File: config.mk
export PLATFORM = ihp-sg13g2
export DESIGN_NAME = assist_pwm_controller
export DESIGN_NICKNAME = d
export VERILOG_FILES = /design/src/rtl/assist_pwm_controller.sv
export SDC_FILE = /design/constraint.sdc
export NUM_CORES = 1
export LEC_CHECK = 0
export BUFFER_PORTS_ARGS = -buffer_cell sg13g2_buf_4
export CAP_MARGIN = 20
export CORE_MARGIN = 35
export CORE_UTILIZATION = 55
export DETAILED_ROUTE_END_ITERATION = 7
export HOLD_SLACK_MARGIN = 0.1
export PLACE_DENSITY = 0.74
export SYNTH_ARGS = -nofsm -noshare
export SYNTH_HDL_FRONTEND = slang
export SYNTH_SLANG_ARGS = --single-unit
File: constraint.sdc
create_clock -name clk -period 2.35 [get_ports clk]
set_input_delay 0.1175 -clock clk [delete_from_list [all_inputs] [get_ports clk]]
set_output_delay 0.1175 -clock clk [all_outputs]
set_load 0.01 [all_outputs]
File: src/rtl/assist_pwm_controller.sv
// assist_pwm_controller: heart-rate/incline assisted motor duty computation with ramp-limited glitch-free PWM and HR watchdog
module assist_pwm_controller #(
  parameter int DATA_W          = 18,
  parameter int HR_W            = 8,
  parameter int PWM_W           = 10,
  parameter int HR_SHIFT        = 4,
  parameter int TILT_SHIFT      = 4,
  parameter int INCLINE_AXIS    = 0,
  parameter int RAMP_UP         = 8,
  parameter int RAMP_DOWN       = 32,
  parameter int TIMEOUT_PERIODS = 8
) (
  input  logic                     clk,
  input  logic                     rst_n,
  input  logic [1:0]               Mode,
  input  logic [PWM_W-1:0]         FixedDuty,
  input  logic signed [DATA_W-1:0] AccelX,
  input  logic signed [DATA_W-1:0] AccelY,
  input  logic signed [DATA_W-1:0] AccelZ,
  input  logic [HR_W-1:0]          HeartRate,
  input  logic                     HeartRateValid,
  input  logic [HR_W-1:0]          HeartRateSetting,
  input  logic                     SampleValid,
  output logic                     SampleReady,
  output logic [PWM_W-1:0]         Duty,
  output logic                     Fault,
  output logic                     PWMOut
);
  localparam int WW  = HR_W + HR_SHIFT + DATA_W + PWM_W + 1;
  localparam int WDW = $clog2(TIMEOUT_PERIODS + 1);
  localparam logic [PWM_W-1:0] DMAX   = '1;
  localparam logic [WW-1:0]    DMAX_W = WW'(DMAX);
  localparam logic [PWM_W-1:0] RU     = PWM_W'(RAMP_UP);
  localparam logic [PWM_W-1:0] RD     = PWM_W'(RAMP_DOWN);
  localparam logic [WDW-1:0]   WD_MAX = WDW'(TIMEOUT_PERIODS);
  typedef enum logic [2:0] {IDLE, CAPTURE, HR_TERM, TILT_TERM, CLAMP} state_t;
  state_t state, state_nx;
  logic [1:0] mode_q;
  logic [PWM_W-1:0] fixed_q, hr_term, tilt, target, cnt, up, dn;
  logic signed [DATA_W-1:0] accel_q, accel_sel;
  logic [HR_W-1:0] hr_q, set_q;
  logic signed [HR_W:0] err;
  logic [WW-1:0] hr_w, tilt_w;
  logic [PWM_W:0] sum;
  logic [WDW-1:0] wd;
  logic wrap, kill;
  always_comb begin
    accel_sel = INCLINE_AXIS == 1 ? AccelY : INCLINE_AXIS == 2 ? AccelZ : AccelX;
    err       = $signed({1'b0, hr_q}) - $signed({1'b0, set_q});
    hr_w      = err > 0 ? (WW'(err[HR_W-1:0]) << HR_SHIFT) : '0;
    tilt_w    = accel_q > 0 ? (WW'(accel_q[DATA_W-1:0]) >> TILT_SHIFT) : '0;
    sum       = {1'b0, hr_term} + {1'b0, tilt};
    wrap      = cnt == DMAX;
    kill      = Mode == 2'd0 || (Fault && Mode[1]);
    up        = target - Duty;
    dn        = Duty - target;
  end
  always_ff @(posedge clk or negedge rst_n)
    if (!rst_n) state <= IDLE;
    else state <= state_nx;
  always_comb
    state_nx = state == IDLE  ? (SampleValid ? CAPTURE : IDLE) :
               state == CLAMP ? IDLE : state_t'(state + 3'd1);
  always_comb SampleReady = state == IDLE;
  always_ff @(posedge clk or negedge rst_n)
    if (!rst_n) begin
      mode_q  <= '0;
      fixed_q <= '0;
      accel_q <= '0;
      set_q   <= '0;
      hr_term <= '0;
      tilt    <= '0;
      target  <= '0;
    end else begin
      if (state == CAPTURE) begin
        mode_q  <= Mode;
        fixed_q <= FixedDuty;
        accel_q <= accel_sel;
        set_q   <= HeartRateSetting;
      end
      if (state == HR_TERM) hr_term <= hr_w > DMAX_W ? DMAX : hr_w[PWM_W-1:0];
      if (state == TILT_TERM)
        tilt <= mode_q != 2'd3 ? '0 : tilt_w > DMAX_W ? DMAX : tilt_w[PWM_W-1:0];
      // A faulted heart-rate channel must never produce a heart-driven target
      if (state == CLAMP)
        target <= (Fault && mode_q[1]) ? '0 :
                  mode_q == 2'd1 ? fixed_q :
                  mode_q == 2'd2 ? hr_term :
                  mode_q == 2'd3 ? (sum[PWM_W] ? DMAX : sum[PWM_W-1:0]) : '0;
    end
  always_ff @(posedge clk or negedge rst_n)
    if (!rst_n) begin
      hr_q  <= '0;
      wd    <= '0;
      Fault <= 1'b0;
    end else if (HeartRateValid) begin
      hr_q  <= HeartRate;
      wd    <= '0;
      Fault <= 1'b0;
    end else if (wrap && wd != WD_MAX) begin
      wd    <= wd + 1'b1;
      Fault <= wd == WD_MAX - 1'b1;
    end
  // Duty only changes on the wrap so each period is generated from a single value
  always_ff @(posedge clk or negedge rst_n)
    if (!rst_n) begin
      cnt    <= '0;
      Duty   <= '0;
      PWMOut <= 1'b0;
    end else begin
      cnt    <= cnt + 1'b1;
      PWMOut <= cnt < Duty;
      if (wrap)
        Duty <= kill ? '0 :
                target > Duty ? Duty + (up > RU ? RU : up) :
                target < Duty ? Duty - (dn > RD ? RD : dn) : Duty;
    end
endmodule

==> results of run 1 <==
==> placed cells by master (no fill, tap or decap), drive strengths merged <==
cell         Yosys  layout
nand3           29      29
a221oi          16      16
dlygate4sd3      0      55
o21ai           86      86
nand2b          30      30
a21oi           59      59
or4              1       1
xor2            16      16
nor2            68      68
dfrbpq         102     102
and4             1       1
nor3            21      21
a22oi            7       7
xnor2           21      21
nand2           65      65
or2              6       6
buf             46     188
nand3b           5       5
and3            10      10
inv             35      45
nor4             7       7
and2             4       4
a21o            15      15
mux2            48      48
or3              6       6
nor2b           23      23
nand4           14      14
==> area by class of cell <==
class                   count  area, um^2  share of cell area
multi-input cells         558        5899              0.4058
flip-flops and latches    102        5010              0.3447
repair buffers            226        2629              0.1809
clock buffers              17       749.3             0.05155
inverters                  35       194.1             0.01336
clock inverters            10       54.43            0.003745
==> stage by stage <==
step                      instances  area [um^2]  total power [mW]   TNS [ns]  worst slack, ns
after floorplan                 741        11550             5.065          0           0.2586
after global placement          829        12470             5.483          0          0.09065
after detailed placement        829        12470             5.570          0          0.02213
after CTS                       913        14180             7.204          0         0.001646
after global routing            948        14540             7.772    -0.9647          -0.1723
final                           948        14540             7.404  -0.002830        -0.002830
==> state kept, by name, summed over array words and instances, names as in the netlist <==
register / count
Duty: 10
tilt: 10
PWMOut: 1
accel_q: 18
wd: 4
cnt: 10
target: 10
Fault: 1
set_q: 8
hr_term: 7
hr_q: 8
state: 3
fixed_q: 10
mode_q: 2
==> worst max-delay path by stage <==
stage            start       to  slack, ns  depth (start not counted)
6_report       Duty[0]  Duty[8]     -0.003                         16
5_1_grt        Duty[3]  Duty[8]      -0.17                         16
4_1_cts        Duty[2]  Duty[7]      0.002                         14
3_5_place_dp   Duty[2]  Duty[6]       0.02                         14
3_3_place_gp   Duty[2]  Duty[8]       0.09                         14
2_1_floorplan  Duty[2]  Duty[8]       0.26                         15
==> power by group <==
group / internal, mW / switching [mW]
combinational: 1.17 / 1.25
clock: 1.03 / 0.505
sequential: 3.10 / 0.350
==> kinds of logic after synthesis <==
family | Yosys count | synth area share
DFF | 102 | 0.4326
buffers and inverters | 81 | 0.06125
xor gates and xnor gates | 37 | 0.04649
AOI/OAI and AO/OA | 183 | 0.1589
and+or+nand+nor | 290 | 0.2252
muxes | 48 | 0.07555
==> timing repair <==
| action | CTS | global route |
|---|---|---|
| resized for setup | 0 | 25 |
| setup buffers | 2 | 35 |
| hold endpoints to repair | 48 | 0 |
| pin swaps | 2 | 34 |
| gates cloned | 0 | 0 |
| endpoints found under the setup margin | 1 | 18 |
| hold buffers | 55 | 0 |
==> routing by layer <==
metal	part of all wire	vias up	global-route usage
Metal1	-	3066	-
Metal2	0.52	2820	0.1850
Metal3	0.42	287	0.1070
Metal4	0.064	12	0.001234
Metal5	0.0021	-	0
==> critical path, cell delays in order (launching register included) <==
cell	delay, ns
dfrbpq_2	0.21
nand2b_2	0.13
a21o_1	0.14
a221oi_1	0.16
buf_2	0.13
buf_1	0.08
o21ai_1	0.07
o21ai_1	0.07
mux2_2	0.21
nand3_1	0.08
o21ai_1	0.09
a221oi_1	0.24
buf_1	0.13
nor4_2	0.05
o21ai_1	0.18
nand3_1	0.11
a221oi_1	0.14
==> flow_metrics.py, run 1 <==
metrics = {
    "clocking": {
        "cts_tree": "built",
        "cts_root_buffer": "buf_8",
        "worstSkewPairLatency_ns": 0.30,
        "path_clk_slew_ns": 0.03,
        "cts_buffers": 17,
        "ctsHtreeMaxLevel": 4,
        "clockBufferDepth": 2,
        "cts_sinks": 102,
    },
    "cells_and_area": {
        "antennaDiodeCount": 0,
        "postLayoutCoreUtil": 0.7193,
        "area_delta_synth_final_pct": 25.82,
        "nets": 1026,
        "drive_gt1_frac": 0.1403,
        "fill_cells": 896,
    },
    "min_path": {
        "whs_endpoint": "Fault",
        "hold_class": "input pin to register",
        "hold-path-cell-count": 3,
        "hp-start": "HeartRateValid",
    },
    "sta": {
        "skew_ns": 0.004288,
        "hold_viol": 0,
        "final_max_slew_viol_count": 0,
        "finalSetupViolCount": 1,
        "layout_setup_ws_ns": -0.002830,
        "rsz0062_at_grt": "yes",
        "max_slew_margin": 0.8435,
        "finalCritPeriodShare": 1.001,
        "hold_ws_ns": 0.1707,
        "drv_fanout": 1,
        "tightest_slew_ns": 0.3925,
        "fmax_mhz": 425.0,
        "period_needed_ns": 2.353,
    },
    "logic_synthesis": {
        "synth_cells": 741,
        "syn_area_per_cell_um2": 15.59,
        "synth_nets": 827,
        "yosysMostFrequentCell": "dfrbpq_1",
        "synth_top_cell_area_share": 0.4326,
        "synth_ff_type": "dfrbpq_1",
        "synth_seq_cells": 102,
        "yosys-top-cells-area": "dfrbpq_1 43%, mux2_1 7.4%, o21ai_1 6.8%",
        "synth_common_cells": "102 x dfrbpq_1, 86 x o21ai_1, 67 x nor2_1",
        "yosysTopAreaCell": "dfrbpq_1",
        "netlist_area_um2": 11550,
        "synth_cell_types": 40,
        "yosys_warnings": 1,
        "seq_area_frac_synth": 0.4326,
    },
    "die": {
        "die-area_um2": 46190,
        "die_w_um": 214.9,
        "n_tap_cell": 0,
        "rows": 37,
        "die_h_um": 214.9,
        "ioPinCount": 99,
        "start_util": 0.5717,
        "core_area_um2": 20210,
    },
    "global_route": {
        "grt.overflow.total": 0,
        "antenna_found_initial": 0,
        "grt_pass1_vias": 5929,
        "track_usage": 0.07124,
        "grt_max_degree": 17,
        "grt_pass1_wl_mm": 38.63,
    },
    "pwr": {
        "p_leak_nw": 473.8,
        "p_per_area_nw_per_um2": 509.4,
        "ir_drop_uv": 10360,
    },
    "route": {
        "dr_wl_metal3_mm": 10.50,
        "routed-wl-metal4_mm": 1.607,
        "dr.pass1.iters": 5,
        "routedLengthmetal2_mm": 13.09,
        "drc": 0,
        "drtIter0Drc": 464,
        "vias_per_cell": 6.524,
        "wirelength_mm": 25.25,
        "antenna_left": 0,
        "wl_per_cell_um": 26.64,
        "vias": 6185,
    },
    "setup_path": {
        "r2r-end": "Duty[8]",
        "cp-end-kind": "register",
        "path_max_fanout": 6,
        "regToRegSetupSlack_ns": -0.003,
        "path_class": "register to register",
        "reg2reg_depth": 16,
        "worst-endpoint-required_ns": 2.51,
        "crit_path_start_kind": "register",
        "reg2reg_from": "Duty[0]",
        "crit_arrival_ns": 2.51,
    },
    "place": {
        "dp_hpwl_mm": 18.27,
        "place_congestion": 0.5443,
        "port_buffers": 62,
    },
    "outcome": {
        "status": "finished, violations left",
        "violations": "max-fanout violations, negative setup slack",
    },
    "run": {
        "drv_cap": 0,
    },
}
Note: power is estimated with default switching activity, not from simulation.
==> run 2, diff against run 1 <==
--- a/config.mk
+++ b/config.mk
@@ -11,7 +11,9 @@
 export CORE_UTILIZATION = 55
 export DETAILED_ROUTE_END_ITERATION = 7
 export HOLD_SLACK_MARGIN = 0.1
+export MAX_ROUTING_LAYER = Metal4
 export PLACE_DENSITY = 0.74
+export SETUP_SLACK_MARGIN = 0.3
 export SYNTH_ARGS = -nofsm -noshare
 export SYNTH_HDL_FRONTEND = slang
 export SYNTH_SLANG_ARGS = --single-unit
==> run 2 against run 1 <==
- routed wire length up 0.12%
- power grew 1.4%
- worst setup slack got worse by 0.055 ns
- worst hold slack better by 0.0094 ns
- the run still ends with max-fanout violations, negative setup slack unresolved
- clock skew rose by 0.0091 ns
- die area stayed put
- largest cell class unchanged
- sequential share of layout area shrank 0.81 points
==> flow_metrics.py, run 2 (same netlist as run 1, synthesis figures left out) <==
metrics = {
    "sta": {
        "tightest_slew_ns": 0.4312,
        "layout_setup_ws_ns": -0.05739,
        "final_max_slew_viol_count": 0,
        "fmax_mhz": 415.4,
        "max_slew_margin": 0.8280,
        "skew_ns": 0.01336,
        "rsz0062_at_grt": "yes",
        "tns_ns": -0.09920,
        "finalSetupViolCount": 3,
        "hold_viol": 0,
        "finalCritPeriodShare": 1.024,
        "drv_fanout": 1,
        "hold_ws_ns": 0.1801,
        "period_needed_ns": 2.407,
    },
    "cells_and_area": {
        "top_register": "accel_q",
        "final_area_um2": 14920,
        "largest_reg_flops": 18,
        "drive_gt1_frac": 0.1697,
        "area_delta_synth_final_pct": 29.12,
        "mostFrequentLayoutCells": "126 x buf_1, 89 x dfrbpq_1, 86 x o21ai_1, 62 x buf_4, 60 x nor2_1",
        "layout_commonest_cell": "buf_1",
        "antennaDiodeCount": 0,
        "stdcell_count": 984,
        "nets": 1062,
        "postLayoutCoreUtil": 0.7382,
    },
    "clocking": {
        "worstSkewPairLatency_ns": 0.30,
        "path_clk_slew_ns": 0.03,
        "clockBufferDepth": 2,
        "cts_buffers": 17,
        "ctsHtreeMaxLevel": 4,
        "cts_tree": "built",
        "cts_root_buffer": "buf_8",
        "cts_sinks": 102,
    },
    "setup_path": {
        "worst-endpoint-required_ns": 2.49,
        "regToRegSetupSlack_ns": -0.06,
        "path_delay_family": "compound AO/OA/AOI/OAI gates",
        "path_cells": "nand2b_1 -> a22oi_1 -> o21ai_1 -> o21ai_1 -> buf_1 -> a221oi_1 -> or2_2 -> nand4_1 -> o21ai_1 -> a221oi_1 -> buf_1 -> nor4_2 -> o21ai_1 -> and3_1 -> a221oi_1",
        "cpMostUsedCell": "o21ai_1",
        "crit_arrival_ns": 2.55,
        "cpPeakStageDelay_ns": 0.26,
        "crit_path_start_kind": "register",
        "crit_path_top_delay_cell": "dfrbpq_1",
        "cp-end-kind": "register",
        "path_max_fanout": 8,
        "path_buf_inv": 2,
        "path_class": "register to register",
    },
    "route": {
        "vias": 6364,
        "routed-wl-metal4_mm": 1.839,
        "wl_per_cell_um": 25.70,
        "vias_per_cell": 6.467,
        "dr_wl_metal3_mm": 10.47,
        "dr.pass1.iters": 5,
        "drc": 0,
        "drtIter0Drc": 417,
        "antenna_left": 0,
        "wirelength_mm": 25.28,
        "routedLengthmetal2_mm": 12.97,
    },
    "die": {
        "die-area_um2": 46190,
        "rows": 37,
        "n_tap_cell": 0,
        "die_h_um": 214.9,
        "core_area_um2": 20210,
        "ioPinCount": 99,
        "start_util": 0.5717,
        "die_w_um": 214.9,
    },
    "pwr": {
        "ir_drop_uv": 6734,
        "p_switching_mw": 2.147,
        "p_int_mw": 5.360,
        "seqPwrFrac": 0.458,
        "p_clk_frac": 0.204,
        "p_per_area_nw_per_um2": 503.3,
        "swShare": 0.2860,
        "comb_power_share": 0.338,
        "finalPower_mw": 7.508,
        "p_leak_nw": 460.8,
    },
    "global_route": {
        "grt_pass1_vias": 6067,
        "grt_pass1_wl_mm": 38.53,
        "track_usage": 0.09757,
        "grt.overflow.total": 0,
        "antenna_found_initial": 0,
        "grt_max_degree": 17,
    },
    "min_path": {
        "hold_class": "input pin to register",
    },
    "run": {
        "drv_cap": 0,
    },
    "place": {
        "port_buffers": 62,
        "place_area_um2": 12430,
        "dp_hpwl_mm": 18.24,
        "place_congestion": 0.6589,
        "place_ws_ns": 0.004450,
        "placed_cells": 824,
    },
    "outcome": {
        "violations": "max-fanout violations, negative setup slack",
        "status": "finished, violations left",
    },
}
## run 2: cell types whose count changed in the layout (fill, tap and decap cells not counted), sizes merged
cell  change
buf      +36
## run 2: area by class of cell
type | instances | area [um^2]
timing repair buffer | 262 | 2899
multi-input combinational | 558 | 5998
fill | 850 | 5291
clock inverter | 10 | 54.43
clock buffer | 17 | 749.3
sequential | 102 | 5020
inverter | 35 | 194.1
## run 2: path summary, 6_finish.rpt
kind,cells after the start,endpoint,from
max,15,Duty[8],target[6]
min,4,hr_q[3],HeartRateValid
min reg2reg,2,tilt[8],tilt[8]
max reg2reg,15,Duty[8],target[6]
max in group asynchronous,5,accel_q[15],rst_n
min in group asynchronous,2,wd[3],rst_n
## run 2: worst reg2reg max path, delay by kind of cell (launching register included)
family	cells	stage delay, ns
buffers and inverters	2	0.20
flip-flops	1	0.26
AO/OA/AOI/OAI	8	1.02
AND/OR/NAND/NOR	5	0.79
## run 2: what timing repair did
| action | CTS | global route |
|---|---|---|
| resized for setup | 16 | 42 |
| pin swaps | 33 | 49 |
| setup buffers | 47 | 31 |
| hold buffers | 55 | 0 |
| setup endpoints to repair | 22 | 30 |
| hold endpoints to repair | 49 | 0 |
## run 2: layer usage
| metal | up-vias | track usage | share of wire |
|---|---|---|---|
| Metal1 | 3145 | - | - |
| Metal2 | 2920 | 0.1828 | 0.51 |
| Metal3 | 299 | 0.1044 | 0.41 |
| Metal4 | 0 | 0.003702 | 0.073 |
| Metal5 | - | - | 0 |
## run 2: power by group through the flow
stage / Sequential, mW / Clock [mW] / Combinational, mW
after detailed placement: 3.44 / 0 / 2.10
after global placement: 3.42 / 0 / 2.02
after CTS: 3.43 / 1.55 / 2.30
after global routing: 3.49 / 1.61 / 2.77
after floorplan: 3.28 / 0 / 1.78
final: 3.44 / 1.53 / 2.54
==> run 3, diff against run 2 <==
--- a/config.mk
+++ b/config.mk
@@ -8,11 +8,12 @@
 export BUFFER_PORTS_ARGS = -buffer_cell sg13g2_buf_4
 export CAP_MARGIN = 20
 export CORE_MARGIN = 35
-export CORE_UTILIZATION = 55
+export CORE_UTILIZATION = 35
+export CTS_BUF_LIST = sg13g2_buf_8 sg13g2_buf_16
 export DETAILED_ROUTE_END_ITERATION = 7
 export HOLD_SLACK_MARGIN = 0.1
 export MAX_ROUTING_LAYER = Metal4
-export PLACE_DENSITY = 0.74
+export PLACE_DENSITY = 0.49
 export SETUP_SLACK_MARGIN = 0.3
 export SYNTH_ARGS = -nofsm -noshare
 export SYNTH_HDL_FRONTEND = slang
==> run 3 against run 2 <==
- critical endpoint is now Duty[9]
- largest cell class unchanged
- the run still ends with max-fanout violations, negative setup slack unresolved
- fmax up 0.21%
- largest power group unchanged
- worst setup slack better by 0.0051 ns
- clock skew up 0.0022 ns
- clock-buffer cell count unchanged
- flip-flop and latch count unchanged
==> flow_metrics.py, run 3 (same netlist as run 1, synthesis figures left out) <==
metrics = {
    "setup_path": {
        "crit_path_start_kind": "register",
        "crit_path_top_delay_cell": "a221oi_1",
        "path_delay_family": "compound AO/OA/AOI/OAI gates",
        "crit_arrival_ns": 2.56,
        "cpPeakStageDelay_ns": 0.24,
        "path_class": "register to register",
        "reg2reg_from": "target[0]",
        "worst-endpoint-required_ns": 2.51,
        "cp-end-kind": "register",
        "reg2reg_depth": 16,
        "cpMostUsedCell": "o21ai_1",
        "path_cells": "buf_1 -> nand2b_1 -> a21o_1 -> a221oi_1 -> a21oi_1 -> o21ai_1 -> mux2_2 -> nand3_1 -> buf_1 -> inv_1 -> a221oi_1 -> nor4_2 -> o21ai_1 -> buf_2 -> a22oi_1 -> o21ai_1",
        "path_buf_inv": 4,
        "path_max_fanout": 4,
        "cp-startpoint": "target[0]",
        "regToRegSetupSlack_ns": -0.05,
        "r2r-end": "Duty[9]",
    },
    "pwr": {
        "p_per_area_nw_per_um2": 500.2,
        "p_switching_mw": 2.148,
        "p_int_mw": 5.432,
        "comb_power_share": 0.342,
        "p_leak_nw": 1172,
        "swShare": 0.2833,
        "p_clk_frac": 0.205,
        "seqPwrFrac": 0.453,
        "ir_drop_uv": 7905,
    },
    "route": {
        "vias_per_cell": 6.087,
        "antenna_left": 0,
        "vias": 6081,
        "wl_per_cell_um": 25.68,
        "wirelength_mm": 25.66,
        "drc": 0,
        "dr.pass1.iters": 5,
        "drtIter0Drc": 361,
    },
    "sta": {
        "finalSetupViolCount": 5,
        "period_needed_ns": 2.402,
        "hold_viol": 0,
        "fmax_mhz": 416.3,
        "tns_ns": -0.1705,
        "skew_ns": 0.01558,
        "final_max_slew_viol_count": 0,
        "drv_fanout": 1,
        "tightest_slew_ns": 0.4474,
        "rsz0062_at_grt": "yes",
        "hold_ws_ns": 0.1754,
        "layout_setup_ws_ns": -0.05224,
        "max_slew_margin": 0.8216,
        "finalCritPeriodShare": 1.022,
    },
    "die": {
        "core_area_um2": 32230,
        "start_util": 0.3584,
        "die-area_um2": 63340,
        "die_h_um": 251.7,
        "ioPinCount": 99,
        "die_w_um": 251.7,
        "n_tap_cell": 0,
        "rows": 47,
    },
    "cells_and_area": {
        "drive_gt1_frac": 0.1822,
        "layout_commonest_cell": "buf_1",
        "top_register": "accel_q",
        "antennaDiodeCount": 0,
        "mostFrequentLayoutCells": "135 x buf_1, 86 x dfrbpq_1, 86 x o21ai_1, 65 x buf_4, 60 x nand2_1",
        "largest_reg_flops": 18,
        "nets": 1077,
        "area_delta_synth_final_pct": 31.19,
    },
    "global_route": {
        "grt_pass1_vias": 6153,
        "antenna_found_initial": 0,
        "track_usage": 0.07456,
        "grt.overflow.total": 0,
        "grt_pass1_wl_mm": 39.95,
        "grt_max_degree": 17,
    },
    "outcome": {
        "violations": "max-fanout violations, negative setup slack",
        "status": "finished, violations left",
    },
    "run": {
        "drv_cap": 0,
    },
    "clocking": {
        "cts_root_buffer": "buf_8",
        "path_clk_slew_ns": 0.03,
        "cts_sinks": 102,
        "cts_buffers": 17,
        "clockBufferDepth": 2,
        "worstSkewPairLatency_ns": 0.31,
        "cts_tree": "built",
        "ctsHtreeMaxLevel": 4,
    },
    "min_path": {
        "hp-start": "HeartRateValid",
        "hold-path-cell-count": 3,
        "whs_endpoint": "wd[3]",
        "hold_class": "input pin to register",
    },
    "place": {
        "place_congestion": 0.6444,
        "dp_hpwl_mm": 19.57,
        "port_buffers": 62,
    },
}
==> run 3: layer usage <==
layer	part of all wire	GRT usage	wire (um)	vias up
Metal3	0.44	0.08541	11170	141
Metal5	0	-	0	-
Metal4	0.030	0.0003424	762	0
Metal1	-	-	-	3171
Metal2	0.53	0.1351	13720	2769
==> run 3: worst max-delay path by stage <==
stage,to,slack (ns),cells past startpoint
floorplan,Duty[8],0.30,14
global placement,Duty[7],0.05,16
CTS,Duty[8],0.08,14
global route,Duty[9],-0.22,16
detailed placement,Duty[8],0.02,14
finish,Duty[9],-0.05,16
==> run 3: cell type report <==
type / count / area, um^2
fill: 1910 / 17080
timing repair buffer: 277 / 3094
clock inverter: 10 / 54.43
sequential: 102 / 5026
clock buffer: 17 / 749.3
inverter: 35 / 194.1
multi-input combinational: 558 / 6038
==> run 3: what timing repair did <==
| action | 4_1_cts | 5_1_grt |
|---|---|---|
| setup endpoints to repair | 23 | 29 |
| hold buffers | 55 | 0 |
| resized for setup | 28 | 40 |
| endpoints found under the hold margin | 49 | 0 |
| pin swaps | 31 | 48 |
| setup buffers | 37 | 42 |
==> run 3: power groups by stage <==
stage,Clock [mW],Combinational [mW],Sequential (mW)
2_1_floorplan,0,1.78,3.28
3_3_place_gp,0,2.13,3.43
3_5_place_dp,0,2.16,3.44
4_1_cts,1.60,2.37,3.43
5_1_grt,1.67,2.86,3.50
6_report,1.56,2.59,3.43
==> run 3: worst register-to-register path, stage by stage (launching register included) <==
cell and delay [ns]:
dfrbpq_2 0.19, buf_1 0.07, nand2b_1 0.09, a21o_1 0.14, a221oi_1 0.20, a21oi_1 0.12
o21ai_1 0.15, mux2_2 0.22, nand3_1 0.08, buf_1 0.10, inv_1 0.05, a221oi_1 0.24
nor4_2 0.12, o21ai_1 0.19, buf_2 0.13, a22oi_1 0.07, o21ai_1 0.10
==> run 3: stage by stage <==
step                      setup WS (ns)  utilization  instance area [um^2]  std cells  total power, mW
after floorplan                  0.3000            -                 11560        741            5.066
after global placement          0.04609       0.3895                 12560        838            5.559
after detailed placement        0.02184       0.3895                 12560        838            5.605
after CTS                       0.08474       0.4553                 14670        957            7.396
after global routing            -0.2195       0.4702                 15160        999            8.024
final                          -0.05224       0.4702                 15160        999            7.581
